<file path="src/rtl/rv_mem_arb.sv">
// rv_mem_arb: shared-memory arbiter/sequencer for the multicycle core.
// Arbitrates core (c_*) vs debug/loader (d_*) ports, drives mem_* for
//   MEM_LAT cycles, then pulses c_done/d_done with c_rdata/d_rdata held.
// Status: busy (not IDLE), owner (current/last grant, 1=debug).
// Option: define RV_MEM_ARB_DBG_PRIO_EN for fixed debug priority.
module rv_mem_arb #(
  parameter int AW      = 10,
  parameter int DW      = 32,
  parameter int MEM_LAT = 2
) (
  input  logic          clk,
  input  logic          rst_n,
  input  logic          c_req,
  input  logic          c_we,
  input  logic [AW-1:0] c_addr,
  input  logic [DW-1:0] c_wdata,
  output logic          c_done,
  output logic [DW-1:0] c_rdata,
  input  logic          d_req,
  input  logic          d_we,
  input  logic [AW-1:0] d_addr,
  input  logic [DW-1:0] d_wdata,
  output logic          d_done,
  output logic [DW-1:0] d_rdata,
  output logic          mem_en,
  output logic          mem_we,
  output logic [AW-1:0] mem_addr,
  output logic [DW-1:0] mem_wdata,
  input  logic [DW-1:0] mem_rdata,
  output logic          busy,
  output logic          owner
);

  localparam int CW = (MEM_LAT > 1) ? $clog2(MEM_LAT) : 1;

  generate
    if (MEM_LAT < 1) begin : g_lat_chk
      $error("rv_mem_arb: MEM_LAT must be >= 1");
    end
  endgenerate

  typedef enum logic [1:0] {
    IDLE,
    ACCESS,
    DONE
  } state_e;

  state_e          state_q, state_d;
  logic [CW-1:0]   cnt_q, cnt_d;
  logic            last_q, last_d;
  logic            owner_q, owner_d;
  logic            we_q, we_d;
  logic [AW-1:0]   addr_q, addr_d;
  logic [DW-1:0]   wdata_q, wdata_d;
  logic [DW-1:0]   c_rdata_q, c_rdata_d;
  logic [DW-1:0]   d_rdata_q, d_rdata_d;
  logic            win;

  // win=1 grants debug
`ifdef RV_MEM_ARB_DBG_PRIO_EN
  assign win = d_req;
`else
  assign win = d_req & (~c_req | ~last_q);
`endif

  always_comb begin
    state_d   = state_q;
    cnt_d     = cnt_q;
    last_d    = last_q;
    owner_d   = owner_q;
    we_d      = we_q;
    addr_d    = addr_q;
    wdata_d   = wdata_q;
    c_rdata_d = c_rdata_q;
    d_rdata_d = d_rdata_q;
    unique case (state_q)
      IDLE: begin
        if (c_req | d_req) begin
          owner_d = win;
          we_d    = win ? d_we    : c_we;
          addr_d  = win ? d_addr  : c_addr;
          wdata_d = win ? d_wdata : c_wdata;
          cnt_d   = CW'(MEM_LAT - 1);
          state_d = ACCESS;
        end
      end
      ACCESS: begin
        if (cnt_q == '0) begin
          if (!we_q) begin
            if (owner_q) d_rdata_d = mem_rdata;
            else         c_rdata_d = mem_rdata;
          end
          state_d = DONE;
        end else begin
          cnt_d = cnt_q - CW'(1);
        end
      end
      DONE: begin
        last_d  = owner_q;
        state_d = IDLE;
      end
      default: state_d = IDLE;
    endcase
  end

  always_ff @(posedge clk) begin
    if (!rst_n) begin
      state_q   <= IDLE;
      cnt_q     <= '0;
      last_q    <= 1'b1;
      owner_q   <= 1'b0;
      we_q      <= 1'b0;
      addr_q    <= '0;
      wdata_q   <= '0;
      c_rdata_q <= '0;
      d_rdata_q <= '0;
    end else begin
      state_q   <= state_d;
      cnt_q     <= cnt_d;
      last_q    <= last_d;
      owner_q   <= owner_d;
      we_q      <= we_d;
      addr_q    <= addr_d;
      wdata_q   <= wdata_d;
      c_rdata_q <= c_rdata_d;
      d_rdata_q <= d_rdata_d;
    end
  end

  // memory bus is quiet outside ACCESS
  assign mem_en    = (state_q == ACCESS);
  assign mem_we    = mem_en & we_q;
  assign mem_addr  = mem_en ? addr_q  : '0;
  assign mem_wdata = mem_en ? wdata_q : '0;
  assign c_done    = (state_q == DONE) & ~owner_q;
  assign d_done    = (state_q == DONE) &  owner_q;
  assign c_rdata   = c_rdata_q;
  assign d_rdata   = d_rdata_q;
  assign busy      = (state_q != IDLE);
  assign owner     = owner_q;

endmodule

</file>
<file path="config.mk">
export PLATFORM = asap7
export DESIGN_NAME = rv_mem_arb
export DESIGN_NICKNAME = d
export VERILOG_FILES = /design/src/rtl/rv_mem_arb.sv
export SDC_FILE = /design/constraint.sdc
export NUM_CORES = 1
export LEC_CHECK = 0
export BUFFER_PORTS_ARGS = -buffer_cell BUFx4_ASAP7_75t_R
export CORE_MARGIN = 0.75
export CORE_UTILIZATION = 35
export CORNER = TC
export CTS_CLUSTER_SIZE = 10
export DETAILED_ROUTE_END_ITERATION = 10
export PLACE_DENSITY = 0.63
export SYNTH_ARGS = -nofsm -noshare
export SYNTH_HDL_FRONTEND = slang
export SYNTH_SLANG_ARGS = --single-unit
</file>
<file path="constraint.sdc">
# times in ps, capacitances in fF
create_clock -name clk -period 320 [get_ports clk]
set_input_delay 16 -clock clk [delete_from_list [all_inputs] [get_ports clk]]
set_output_delay 16 -clock clk [all_outputs]
set_load 2 [all_outputs]
</file>
<file path="asap7_excerpts/config.mk">
# Some lines of asap7/config.mk
# A value set with ?= is a default, which the design's own settings replace.
export DONT_USE_CELLS          = *x1p*_ASAP7* *xp*_ASAP7*
export DONT_USE_CELLS          += SDF* ICG*
export MIN_ROUTING_LAYER       ?= M2
export MIN_CLK_ROUTING_LAYER   ?= M4
export MAX_ROUTING_LAYER       ?= M7
</file>
<file path="asap7_excerpts/tech.lef">
# Some lines of asap7/lef/asap7_tech_1x_201209.lef
LAYER M1
  TYPE ROUTING ;
  DIRECTION VERTICAL ;
  PITCH 0.036 ;
  WIDTH 0.018 ;
END M1
LAYER M2
  TYPE ROUTING ;
  DIRECTION HORIZONTAL ;
  WIDTH 0.018 ;
  PITCH 0.045 0.036 ;
END M2
LAYER M3
  TYPE ROUTING ;
  DIRECTION VERTICAL ;
  PITCH 0.036 ;
  WIDTH 0.018 ;
END M3
LAYER M4
  TYPE ROUTING ;
  DIRECTION HORIZONTAL ;
  PITCH 0.048 ;
  WIDTH 0.024 ;
END M4
LAYER M5
  TYPE ROUTING ;
  DIRECTION VERTICAL ;
  PITCH 0.048 ;
  WIDTH 0.024 ;
END M5
LAYER M6
  TYPE ROUTING ;
  DIRECTION HORIZONTAL ;
  PITCH 0.064 ;
  WIDTH 0.032 ;
END M6
LAYER M7
  TYPE ROUTING ;
  DIRECTION VERTICAL ;
  PITCH 0.064 ;
  WIDTH 0.032 ;
  TYPE ROUTING ;
  DIRECTION VERTICAL ;
END M7
# Some lines of asap7/lef/asap7sc7p5t_28_R_1x_220121a.lef
SITE asap7sc7p5t
  CLASS CORE ;
  SIZE 0.054 BY 0.270 ;
END asap7sc7p5t
</file>
<file path="asap7_excerpts/setRC.tcl">
# Some lines of asap7/setRC.tcl
# Resistance in kohm and capacitance in fF, per um of wire. Final timing uses extracted values instead.
set_layer_rc -layer M2 -resistance 4.62311E-02 -capacitance 1.84542E-01
set_layer_rc -layer M3 -resistance 3.63251E-02 -capacitance 1.53955E-01
set_layer_rc -layer M4 -resistance 2.03083E-02 -capacitance 1.89434E-01
set_layer_rc -layer M5 -resistance 1.93005E-02 -capacitance 1.71593E-01
set_layer_rc -layer M6 -resistance 1.18619E-02 -capacitance 1.76146E-01
set_layer_rc -layer M7 -resistance 1.25311E-02 -capacitance 1.47030E-01
set_wire_rc -signal -resistance 3.23151E-02 -capacitance 1.73323E-01
set_wire_rc -clock -resistance 5.13971E-02 -capacitance 1.44549E-01
</file>
<file path="asap7_excerpts/cells.lib">
/* An excerpt, not the whole library; the values are those that the flow read. It holds, for a
   selection of cell families, the type with the most instances after synthesis (run 1). Some cells
   of the worst setup path after layout (run 1) are included. Some of that path's arcs have their
   delay table, in full. The other tables are samples, cut to their first index points. All files
   have the units and conditions of the first. Other cells, attributes and tables are omitted. */
/* asap7/lib/NLDM/asap7sc7p5t_INVBUF_RVT_TT_nldm_220122.lib.gz */
library (asap7sc7p5t_INVBUF_RVT_TT_nldm_211120) {
  delay_model : table_lookup;
  capacitive_load_unit (1,ff);
  leakage_power_unit : "1pW";
  time_unit : "1ps";
  voltage_unit : "1V";
  nom_temperature : 25;
  nom_voltage : 0.7;
  operating_conditions (PVT_0P7V_25C) {
    process : 1;
    temperature : 25;
    voltage : 0.7;
  }
  lu_table_template (delay_template_7x7_x1) {
    variable_1 : input_net_transition;
    variable_2 : total_output_net_capacitance;
  }
  cell (INVx1_ASAP7_75t_R) {
    area : 0.04374;
    leakage_power () {
      value : 51.1588;
    }
    pin (Y) {
      direction : output;
      function : "!A";
      timing () {
        related_pin : "A";
        timing_sense : negative_unate;
        timing_type : combinational;
        cell_rise (delay_template_7x7_x1) {
          index_1 ("5, 10, 20, 40, 80, 160, 320");
          index_2 ("0.72, 1.44, 2.88, 5.76, 11.52, 23.04, 46.08");
          values ( \
            "6.90715, 9.84125, 15.5755, 26.9756, 49.6911, 95.0852, 185.841", \
            "8.69936, 11.6159, 17.3129, 28.738, 51.4415, 96.774, 187.526", \
            "11.5932, 15.2686, 21.1646, 32.4575, 55.0418, 100.506, 191.151", \
            "15.6899, 20.6986, 28.2361, 39.9619, 62.513, 107.798, 198.791", \
            "21.0838, 28.1233, 38.7407, 54.3196, 77.9532, 123.03, 213.516", \
            "28.5652, 38.3047, 53.061, 74.7708, 106.1, 154.007, 243.749", \
            "38.8422, 52.0426, 72.259, 102.852, 146.785, 210.057, 305.864" \
          );
        }
      }
    }
    pin (A) {
      direction : input;
      capacitance : 0.619928;
    }
  }
}
/* asap7/lib/NLDM/asap7sc7p5t_OA_RVT_TT_nldm_211120.lib.gz */
library (asap7sc7p5t_OA_RVT_TT_nldm_211120) {
  cell (OA211x2_ASAP7_75t_R) {
    area : 0.11664;
    leakage_power () {
      value : 158.446;
    }
    pin (Y) {
      direction : output;
      function : "(A1 * B * C) + (A2 * B * C)";
    }
    pin (A1) {
      direction : input;
      capacitance : 0.488092;
    }
    pin (A2) {
      direction : input;
      capacitance : 0.516908;
    }
    pin (B) {
      direction : input;
      capacitance : 0.393812;
    }
    pin (C) {
      direction : input;
      capacitance : 0.404454;
    }
  }
}
/* asap7/lib/NLDM/asap7sc7p5t_SEQ_RVT_TT_nldm_220123.lib */
library (asap7sc7p5t_SEQ_RVT_TT_nldm_220123) {
  lu_table_template (delay_template_7x7) {
    variable_1 : input_net_transition;
    variable_2 : total_output_net_capacitance;
  }
  power_lut_template (passive_power_template_7x1) {
    variable_1 : input_transition_time;
  }
  cell (DFFHQNx1_ASAP7_75t_R) {
    area : 0.2916;
    leakage_power () {
      value : 229.737;
    }
    pin (QN) {
      direction : output;
      function : "IQN";
      timing () {
        related_pin : "CLK";
        timing_sense : non_unate;
        timing_type : rising_edge;
        cell_fall (delay_template_7x7) {
          index_1 ("5, 10, 20, 40, 80, 160, 320");
          index_2 ("0.72, 1.44, 2.88, 5.76, 11.52, 23.04, 46.08");
          values ( \
            "45.3965, 50.6291, 58.9449, 71.3712, 92.0028, 130.155, 205.035", \
            "47.1353, 52.3665, 60.6831, 73.1098, 93.7363, 131.906, 206.78", \
            "50.4067, 55.6394, 63.9543, 76.3841, 97.0178, 135.181, 210.049", \
            "56.0443, 61.2689, 69.5821, 82.014, 102.663, 140.816, 215.688", \
            "63.7522, 69.0054, 77.3232, 89.7627, 110.403, 148.556, 223.446", \
            "74.2208, 79.4393, 87.7537, 100.194, 120.85, 159.017, 233.905", \
            "88.24, 93.4425, 101.744, 114.199, 134.848, 173.039, 247.907" \
          );
        }
      }
    }
    pin (CLK) {
      direction : input;
      capacitance : 0.474736;
      internal_power () {
        when : "(!D * !QN)";
        fall_power (passive_power_template_7x1) {
          index_1 ("5, 10");
          values ( \
            "0.573837, 0.570405" \
          );
        }
      }
    }
    pin (D) {
      direction : input;
      capacitance : 0.558822;
    }
    ff (IQN,IQNN) {
      clocked_on : "CLK";
      next_state : "!D";
    }
  }
}
/* asap7/lib/NLDM/asap7sc7p5t_SIMPLE_RVT_TT_nldm_211120.lib.gz */
library (asap7sc7p5t_SIMPLE_RVT_TT_nldm_211120) {
  cell (NAND2x1_ASAP7_75t_R) {
    area : 0.08748;
    leakage_power () {
      value : 91.2355;
    }
    pin (Y) {
      direction : output;
      function : "(!A) + (!B)";
    }
    pin (A) {
      direction : input;
      capacitance : 0.990183;
    }
    pin (B) {
      direction : input;
      capacitance : 0.990331;
    }
  }
}
</file>
The excerpt's cells in the synthesized netlist (run 1)
Cells by type
  DFFHQNx1: number 112, area 32.659 um^2
  INVx1: number 112, area 4.899 um^2
  OA211x2: number 107, area 12.480 um^2
  NAND2x1: number 65, area 5.686 um^2
  other types (16): number 207, area 22.030 um^2
  all cells: number 603, area 77.755 um^2

Cell delays on the worst setup path of the routed design (run 1)
Extracted parasitics: loads include the wires, and delays are computed at the effective capacitance, not at the whole load.
Start of the path
  path kind: reg2out
  launch clock arrival: 66.9 ps
Arc by arc
  DFFHQNx1: timing arc CLK -> QN, transitions rise -> fall, input wire delay 0.0 ps, input transition 33.0 ps, load capacitance 4.17 fF, arc delay 73.1 ps
  INVx1: timing arc A -> Y, transitions fall -> rise, input wire delay 0.2 ps, input transition 44.9 ps, load capacitance 0.64 fF, arc delay 15.8 ps
  BUFx3: timing arc A -> Y, transitions rise -> rise, input wire delay 0.0 ps, input transition 17.2 ps, load capacitance 33.29 fF, arc delay 57.7 ps
  AND3x1: timing arc C -> Y, transitions rise -> rise, input wire delay 13.5 ps, input transition 117.4 ps, load capacitance 0.83 fF, arc delay 36.9 ps
  BUFx4: timing arc A -> Y, transitions rise -> rise, input wire delay 0.1 ps, input transition 15.3 ps, load capacitance 2.33 fF, arc delay 26.5 ps
End of the path
  arrival time: 290.9 ps
  data required time: 304.0 ps
  path slack: 13.1 ps

==> results of run 1 <==
critical path, stage by stage, from the launching register on:
cell and delay [ps]:
DFFHQNx1 73, INVx1 16, BUFx3 58, AND3x1 37, BUFx4 26
path summary, 6_finish.rpt:
kind | start | endpoint | depth (start not counted)
worst max-delay path | state_q[0]$_SDFFE_PN0P_ | mem_wdata[10] | 4
worst min-delay path | c_wdata[30] | wdata_q[30]$_SDFFE_PN0P_ | 3
worst max register to register | state_q[1]$_SDFFE_PN0P_ | d_rdata[17]$_SDFFE_PN0P_ | 5
worst min register to register | cnt_q$_SDFFE_PN0P_ | state_q[1]$_SDFFE_PN0P_ | 1
state kept, by name, indices dropped and copies added, names as in the netlist:
signal / count
addr_q: 10
c_rdata: 32
cnt_q: 1
d_rdata: 32
last_q: 1
owner: 1
state_q: 2
wdata_q: 32
we_q: 1
synthesized netlist by cell type:
library cell	count
NAND2x1	65
BUFx12f	6
OA211x2	107
DFFHQNx1	112
INVx1	112
OR5x1	2
OAI21x1	2
INVx2	2
BUFx6f	10
BUFx2	38
OA21x2	4
AND2x2	44
AO21x2	1
INVx4	1
BUFx4f	3
OA22x2	1
AND3x1	47
AND2x4	1
NOR2x1	2
AO221x1	43
stage by stage:
stage | std cells | area [um^2] | setup WS, ps | total power [mW]
detailed placement | 896 | 99.6 | 55.3 | 0.780
finish | 979 | 107 | 13.1 | 1.04
global route | 979 | 107 | 0.924 | 1.07
CTS | 970 | 106 | 13.6 | 1.05
floorplan | 603 | 77.8 | 89.5 | 0.691
global placement | 896 | 99.6 | 60.5 | 0.777
report_power, final:
part           switching, mW  internal (mW)
logic                  0.123          0.165
registers             0.0186          0.468
clock network          0.142          0.125
total                  0.283          0.759
routing by layer:
| layer | part of all wire, % | routed length (um) | track usage [%] |
|---|---|---|---|
| M2 | 38 | 721 | 18.9 |
| M3 | 43 | 815 | 14.7 |
| M4 | 15 | 293 | 5.05 |
| M5 | 3.9 | 75 | 2.76 |
| M6 | 0 | 0 | 0 |
| M7 | 0 | 0 | 0 |
what timing repair did:
action | in CTS | in global routing
setup endpoints to repair | 0 | 0
hold buffers | 59 | 9
endpoints found under the hold margin | 64 | 14
kinds of logic (layout without fill, tap and decap cells):
| family | Yosys count | count (layout) | synth area share (%) |
|---|---|---|---|
| flip-flops | 112 | 112 | 42.0 |
| buffers and inverters | 172 | 440 | 14.5 |
| AO/OA/AOI/OAI | 158 | 158 | 25.3 |
| AND/OR/NAND/NOR | 161 | 161 | 18.3 |
area by class of cell:
class                           instances  area, um^2
Timing Repair Buffer                  310        29.8
Sequential cell                       112        32.7
Clock buffer                           12        1.91
Multi-Input combinational cell        319        33.8
Clock inverter                          3       0.539
Tap cell                              108        3.15
Fill cell                            1034         110
Inverter                              115        5.10
==> results.json, run 1 <==
{
  "drtIter0Drc": 210,
  "nNetsFinal": 989,
  "drtPass1Iterations": 4,
  "fin_util_pct": 49.4,
  "worst_pin_slew_ps": 295,
  "grt.overflow.total": 0,
  "reg2reg_slack_ps": 37,
  "grtUsageTotal_pct": 8.38,
  "cts.sink_count": 112,
  "worstSetupPathType": "flip-flop to output pin",
  "final_common_cell": "BUFx4",
  "relSlewSlack_pct": 7.75,
  "post-cts-setup-buffer-count": 0,
  "ys_types": 20,
  "postSynthAreaPerCell_um2": 0.129,
  "antenna_left": 0,
  "cts_root_buf": "BUFx4",
  "clock_latency_ps": 67,
  "fmax_ghz": 3.26,
  "grt_start_max_net_pins": 112,
  "rows": 54,
  "wirelength_um": 1910,
  "drc": 0,
  "cellPowerDensity_nw_per_um2": 9750,
  "yosys_warnings": 1,
  "cts_tree": "done",
  "finalHoldViolCount": 0,
  "rsz0062_at_grt": "false",
  "syn_nets": 725,
  "antenna_cells": 0,
  "ios": 234,
  "grt_pass1_wl_um": 2950,
  "gp_congestion": 0.549,
  "timing.hold.ws_ps": 8.17,
  "die-area_um2": 269,
  "htreeDepth": 3,
  "grt_pass1_vias": 6233,
  "yosysSeqAreaShare_pct": 42.0,
  "areaGrowthSynthToFinish_pct": 37.6,
  "fin_crit_sh_pct": 95.9,
  "crit_arrival_ps": 291,
  "io_buffer_count": 233,
  "min_period_ps": 307,
  "cts_resized": 0,
  "start_kind": "flip-flop",
  "wire_per_inst_um": 1.95,
  "setup_viol": 0,
  "mostFrequentLayoutCells": "BUFx4 (242), INVx1 (112), DFFHQNx1 (112)",
  "coreArea_um2": 217,
  "drive_gt1_share_pct": 55.8,
  "path_clk_slew_ps": 33,
  "synth.top_cell.area_share_pct": 42.0,
  "worstPathRequired_ps": 304,
  "cap_violations": 0,
  "vias": 6477,
  "die_h_um": 16.4,
  "p_leak_nw": 107,
  "status": "finished clean",
  "hold_class": "primary input to flip-flop",
  "finClkSkew_ps": 4.61,
  "crit_fanout": 46,
  "vdd.ir_drop.worst_uv": 3410,
  "netlist_instances": 603,
  "critPathCaptureType": "output pin",
  "via_per_inst": 6.62,
  "hpwl_um": 1320,
  "synth_top_cell_by_area": "DFFHQNx1",
  "syn_area_um2": 77.8,
  "ys_ff_latch": 112,
  "initial_core_util_pct": 35.9,
  "die_width_um": 16.4,
  "tns_ps": 0,
  "drv_slew": 0,
  "synthTopCellsByArea": "DFFHQNx1 (42%), OA211x2 (16%), AO221x1 (8.1%), NAND2x1 (7.3%), INVx1 (6.3%)",
  "clock_path_buffers": 2,
  "numCtsBuffers": 9
}
Note: power is estimated with default switching activity, not from simulation.
==> run 2, diff against run 1 <==
--- a/config.mk
+++ b/config.mk
@@ -12,6 +12,7 @@
 export CTS_CLUSTER_SIZE = 10
 export DETAILED_ROUTE_END_ITERATION = 10
 export PLACE_DENSITY = 0.63
+export REMOVE_ABC_BUFFERS = 1
 export SYNTH_ARGS = -nofsm -noshare
 export SYNTH_HDL_FRONTEND = slang
 export SYNTH_SLANG_ARGS = --single-unit
==> results.json, run 2 (same netlist as run 1, synthesis figures left out) <==
{
  "setup_viol": 0,
  "crit_chain": "INVx2 -> OR5x1 -> BUFx6f -> NAND2x1 -> OA211x2",
  "cts.sink_count": 112,
  "final_common_cell": "BUFx4",
  "critical-path-slowest-cell": "DFFHQNx1",
  "rows": 54,
  "relSlewSlack_pct": 40.6,
  "sw_frac_of_total_pct": 28.7,
  "clock_latency_ps": 69,
  "areaGrowthSynthToFinish_pct": 36.9,
  "grt_start_max_net_pins": 112,
  "wirelength_um": 1900,
  "start_kind": "flip-flop",
  "mostFrequentLayoutCells": "BUFx4 (242), INVx1 (112), DFFHQNx1 (112)",
  "htreeDepth": 3,
  "p_leak_nw": 106,
  "drc": 0,
  "numCtsBuffers": 9,
  "path_clk_slew_ps": 35,
  "antenna_cells": 0,
  "hpwl_um": 1360,
  "drtIter0Drc": 280,
  "fin_crit_sh_pct": 95.5,
  "cap_violations": 0,
  "total_power_mw": 1.02,
  "finClkSkew_ps": 5.67,
  "drv_slew": 0,
  "worstPathRequired_ps": 376,
  "vdd.ir_drop.worst_uv": 2670,
  "vias": 6463,
  "cellPowerDensity_nw_per_um2": 9620,
  "pwr-share-clk_pct": 24.3,
  "fmax_ghz": 3.27,
  "min_period_ps": 305,
  "p_comb_share_pct": 28.1,
  "die-area_um2": 269,
  "critPathCaptureType": "flip-flop",
  "cp.buffers_inverters": 2,
  "multi_input_area_um2": 33.8,
  "worstSetupPathType": "flip-flop to flip-flop",
  "hold_class": "primary input to flip-flop",
  "grt_pass1_vias": 6158,
  "grt.overflow.total": 0,
  "finalHoldViolCount": 0,
  "regArea_um2": 32.7,
  "power_switching_uw": 294,
  "tns_ps": 0,
  "clock_path_buffers": 2,
  "ios": 234,
  "path_delay_family": "flip-flops",
  "cts_tree": "done",
  "status": "finished clean",
  "crit_fanout": 64,
  "drive_gt1_share_pct": 55.6,
  "worst_pin_slew_ps": 190,
  "wire_per_inst_um": 1.95,
  "fillers": 1032,
  "seqPwrFrac_pct": 47.6,
  "die_width_um": 16.4,
  "grtUsageTotal_pct": 8.59,
  "p_int_uw": 729,
  "critPathMaxStageDelay_ps": 86,
  "rsz0062_at_grt": "false",
  "nNetsFinal": 984,
  "initial_core_util_pct": 35.9,
  "drtPass1Iterations": 4,
  "coreArea_um2": 217,
  "io_buffer_count": 233,
  "via_per_inst": 6.63,
  "cts_root_buf": "BUFx4",
  "gp_congestion": 0.556,
  "post-cts-setup-buffer-count": 0,
  "die_h_um": 16.4,
  "antenna_left": 0,
  "grt_pass1_wl_um": 3010,
  "crit_arrival_ps": 361
}
## run 2: cell types whose count changed in the layout (fill, tap and decap cells not counted), sizes merged
cell  change
BUF       -7
INV       +3
## run 2: layer usage
layer / up-vias / share of wire (%) / GRT usage, % / routed length, um
M7: - / 0 / 0 / 0
M3: 527 / 42 / 14.6 / 790
M4: 76 / 18 / 6.24 / 336
M5: 0 / 2.9 / 1.97 / 55
M1: 2563 / - / - / -
M6: 0 / 0 / 0 / 0
M2: 3297 / 38 / 19.8 / 720
## run 2: final timing paths
check	endpoint	start	cells past startpoint	slack, ps
min reg2reg	state_q[1]$_SDFFE_PN0P_	cnt_q$_SDFFE_PN0P_	1	59
max	c_rdata[30]$_SDFFE_PN0P_	state_q[1]$_SDFFE_PN0P_	5	15
min	owner$_SDFFE_PN0P_	c_req	4	5
max reg2reg	c_rdata[30]$_SDFFE_PN0P_	state_q[1]$_SDFFE_PN0P_	5	15
## run 2: per-stage QoR
| step | utilization [%] | worst slack [ps] | cells | cell area, um^2 | hold slack (ps) |
|---|---|---|---|---|---|
| 2_1_floorplan | - | -184 | 546 | 71.6 | 10.3 |
| 3_3_place_gp | 45.9 | 45.4 | 895 | 99.5 | 59.2 |
| 3_5_place_dp | 45.9 | 40.4 | 895 | 99.5 | 60.2 |
| 4_1_cts | 49.1 | 0.414 | 975 | 106 | 2.36 |
| 5_1_grt | 49.2 | 0.544 | 975 | 106 | 0.603 |
| 6_report | 49.2 | 14.6 | 975 | 106 | 4.98 |
## run 2: repair_timing
| item | CTS | global route |
|---|---|---|
| setup endpoints to repair | 0 | 39 |
| hold buffers | 64 | 0 |
| endpoints found under the hold margin | 64 | 0 |
| gates resized for setup | 0 | 2 |
## run 2: power by group through the flow
| stage | Clock (mW) | Combinational (mW) | Sequential [mW] |
|---|---|---|---|
| after global placement | 0 | 0.271 | 0.506 |
| after CTS | 0.252 | 0.288 | 0.487 |
| after floorplan | 0 | 0.161 | 0.506 |
| final | 0.249 | 0.287 | 0.487 |
| after global routing | 0.264 | 0.302 | 0.489 |
| after detailed placement | 0 | 0.273 | 0.506 |
## run 2: area by class of cell
cell class | count | area share (%)
Multi-Input combinational cell | 319 | 31.8
Sequential cell | 112 | 30.7
Timing Repair Buffer | 305 | 27.6
Inverter | 115 | 4.80
Tap cell | 108 | 2.96
Clock buffer | 10 | 1.27
Clock inverter | 6 | 0.849
## run 2: worst min-delay path, stage by stage
cell and delay, ps:
BUFx4 22, OA21x2 27, OA22x2 19, NOR2x1 8
==> run 3, diff against run 2 <==
--- a/config.mk
+++ b/config.mk
@@ -11,7 +11,7 @@
 export CORNER = TC
 export CTS_CLUSTER_SIZE = 10
 export DETAILED_ROUTE_END_ITERATION = 10
-export PLACE_DENSITY = 0.63
+export PLACE_DENSITY_LB_ADDON = 0.15
 export REMOVE_ABC_BUFFERS = 1
 export SYNTH_ARGS = -nofsm -noshare
 export SYNTH_HDL_FRONTEND = slang
==> results.json, run 3 (same netlist as run 1, synthesis figures left out) <==
{
  "post-cts-setup-buffer-count": 0,
  "mostFrequentLayoutCells": "BUFx4 (242), INVx1 (112), DFFHQNx1 (112)",
  "rows": 54,
  "areaGrowthSynthToFinish_pct": 37.8,
  "finClkSkew_ps": 4.60,
  "antenna_left": 0,
  "drtPass1Iterations": 4,
  "min_period_ps": 303,
  "hpwl_um": 1330,
  "die-area_um2": 269,
  "drive_gt1_share_pct": 55.8,
  "cellPowerDensity_nw_per_um2": 9650,
  "clock_path_buffers": 2,
  "sw_frac_of_total_pct": 27.3,
  "timing.hold.ws_ps": 3.16,
  "p_int_uw": 751,
  "critical-path-slowest-cell": "DFFHQNx1",
  "fin_ws_ps": 16.9,
  "rsz0062_at_grt": "false",
  "die_h_um": 16.4,
  "final_common_cell": "BUFx4",
  "fin_crit_sh_pct": 94.7,
  "fmax_ghz": 3.30,
  "seqPwrFrac_pct": 47.1,
  "via_per_inst": 6.52,
  "critPathCaptureType": "output pin",
  "wirelength_um": 1900,
  "hold_class": "primary input to flip-flop",
  "cts_hold_buffers": 51,
  "dr_wl_m4_um": 268,
  "coreArea_um2": 217,
  "drtIter0Drc": 229,
  "ios": 234,
  "critPathMaxStageDelay_ps": 69,
  "setup_viol": 0,
  "io_buffer_count": 233,
  "worst_pin_slew_ps": 199,
  "grt.overflow.total": 0,
  "worstSetupPathType": "flip-flop to output pin",
  "antenna_cells": 0,
  "path_clk_slew_ps": 32,
  "relSlewSlack_pct": 37.8,
  "place_ws_ps": 58.9,
  "fillers": 1084,
  "clock_latency_ps": 67,
  "gp_congestion": 0.528,
  "cts_root_buf": "BUFx4",
  "p_comb_share_pct": 27.9,
  "crit_fanout": 46,
  "maxUsedRoutingLayer": "M5",
  "crit_chain": "BUFx3 -> AND3x1 -> BUFx4",
  "drc": 0,
  "drv_slew": 0,
  "start_kind": "flip-flop",
  "cts_resized": 0,
  "pwr-share-clk_pct": 25.0,
  "vdd.ir_drop.worst_uv": 2420,
  "wl_m2_um": 746,
  "initial_core_util_pct": 35.9,
  "grtUsageTotal_pct": 8.42,
  "crit_arrival_ps": 287,
  "numCtsBuffers": 9,
  "wl_m3_um": 819,
  "cap_violations": 0,
  "grt_pass1_wl_um": 2930,
  "grt_pass1_vias": 6089,
  "die_width_um": 16.4,
  "vias": 6385,
  "status": "finished clean",
  "path_delay_family": "buffers and inverters",
  "cp.buffers_inverters": 2,
  "total_power_mw": 1.03,
  "cts_tree": "done",
  "p_leak_nw": 107,
  "nNetsFinal": 989,
  "htreeDepth": 3,
  "cts.sink_count": 112,
  "worstPathRequired_ps": 304,
  "grt_start_max_net_pins": 112,
  "power_switching_uw": 283,
  "wire_per_inst_um": 1.94,
  "finalHoldViolCount": 0
}
run 3: changes by cell type in the layout (fill, tap and decap cells not counted), sizes merged:
cell | previous run | this run
INV | 120 | 116
BUF | 315 | 323
CKINVDC | 1 | 2
run 3: power groups by stage:
stage	logic, mW	registers, mW	clock network [mW]
final	0.289	0.487	0.258
after global routing	0.304	0.489	0.273
after CTS	0.287	0.487	0.262
after detailed placement	0.276	0.505	0
after global placement	0.274	0.506	0
after floorplan	0.161	0.506	0
run 3: worst min-delay path, delay by kind of cell:
family	cells	cell delay, ps
buffers and inverters	2	40
AO/OA/AOI/OAI	1	31
run 3: final timing paths:
check                                                end  slack [ps]  depth (start not counted)                    start
worst max register to register  d_rdata[15]$_SDFFE_PN0P_          42                          5  state_q[1]$_SDFFE_PN0P_
worst min register to register   state_q[1]$_SDFFE_PN0P_          56                          1       cnt_q$_SDFFE_PN0P_
worst max-delay path                         mem_addr[7]          17                          3  state_q[1]$_SDFFE_PN0P_
worst min-delay path            c_rdata[28]$_SDFFE_PN0P_           3                          3            mem_rdata[28]
run 3: final cells by class:
cell class | count | area, um^2 | area share, %
clock buffers | 13 | 1.84 | 1.71
repair buffers | 310 | 29.8 | 27.9
well taps | 108 | 3.15 | 2.94
multi-input cells | 319 | 33.8 | 31.6
flip-flops and latches | 112 | 32.7 | 30.5
inverters | 115 | 5.10 | 4.76
clock inverters | 3 | 0.714 | 0.667
run 3: routing by layer:
layer / vias to the layer above / track usage [%]
M7: - / 0
M6: 0 / 0
M5: 0 / 2.34
M4: 95 / 4.53
M3: 460 / 15.2
M2: 3257 / 19.4
M1: 2573 / -
run 3: metrics by stage:
step	cell area [um^2]	utilization, %	std cells	setup TNS (ps)
final	107	49.5	980	0
after CTS	106	49.0	965	0
after global placement	99.8	46.1	898	0
after floorplan	71.6	-	546	-13831
after global routing	107	49.5	980	0
after detailed placement	99.8	46.1	898	0
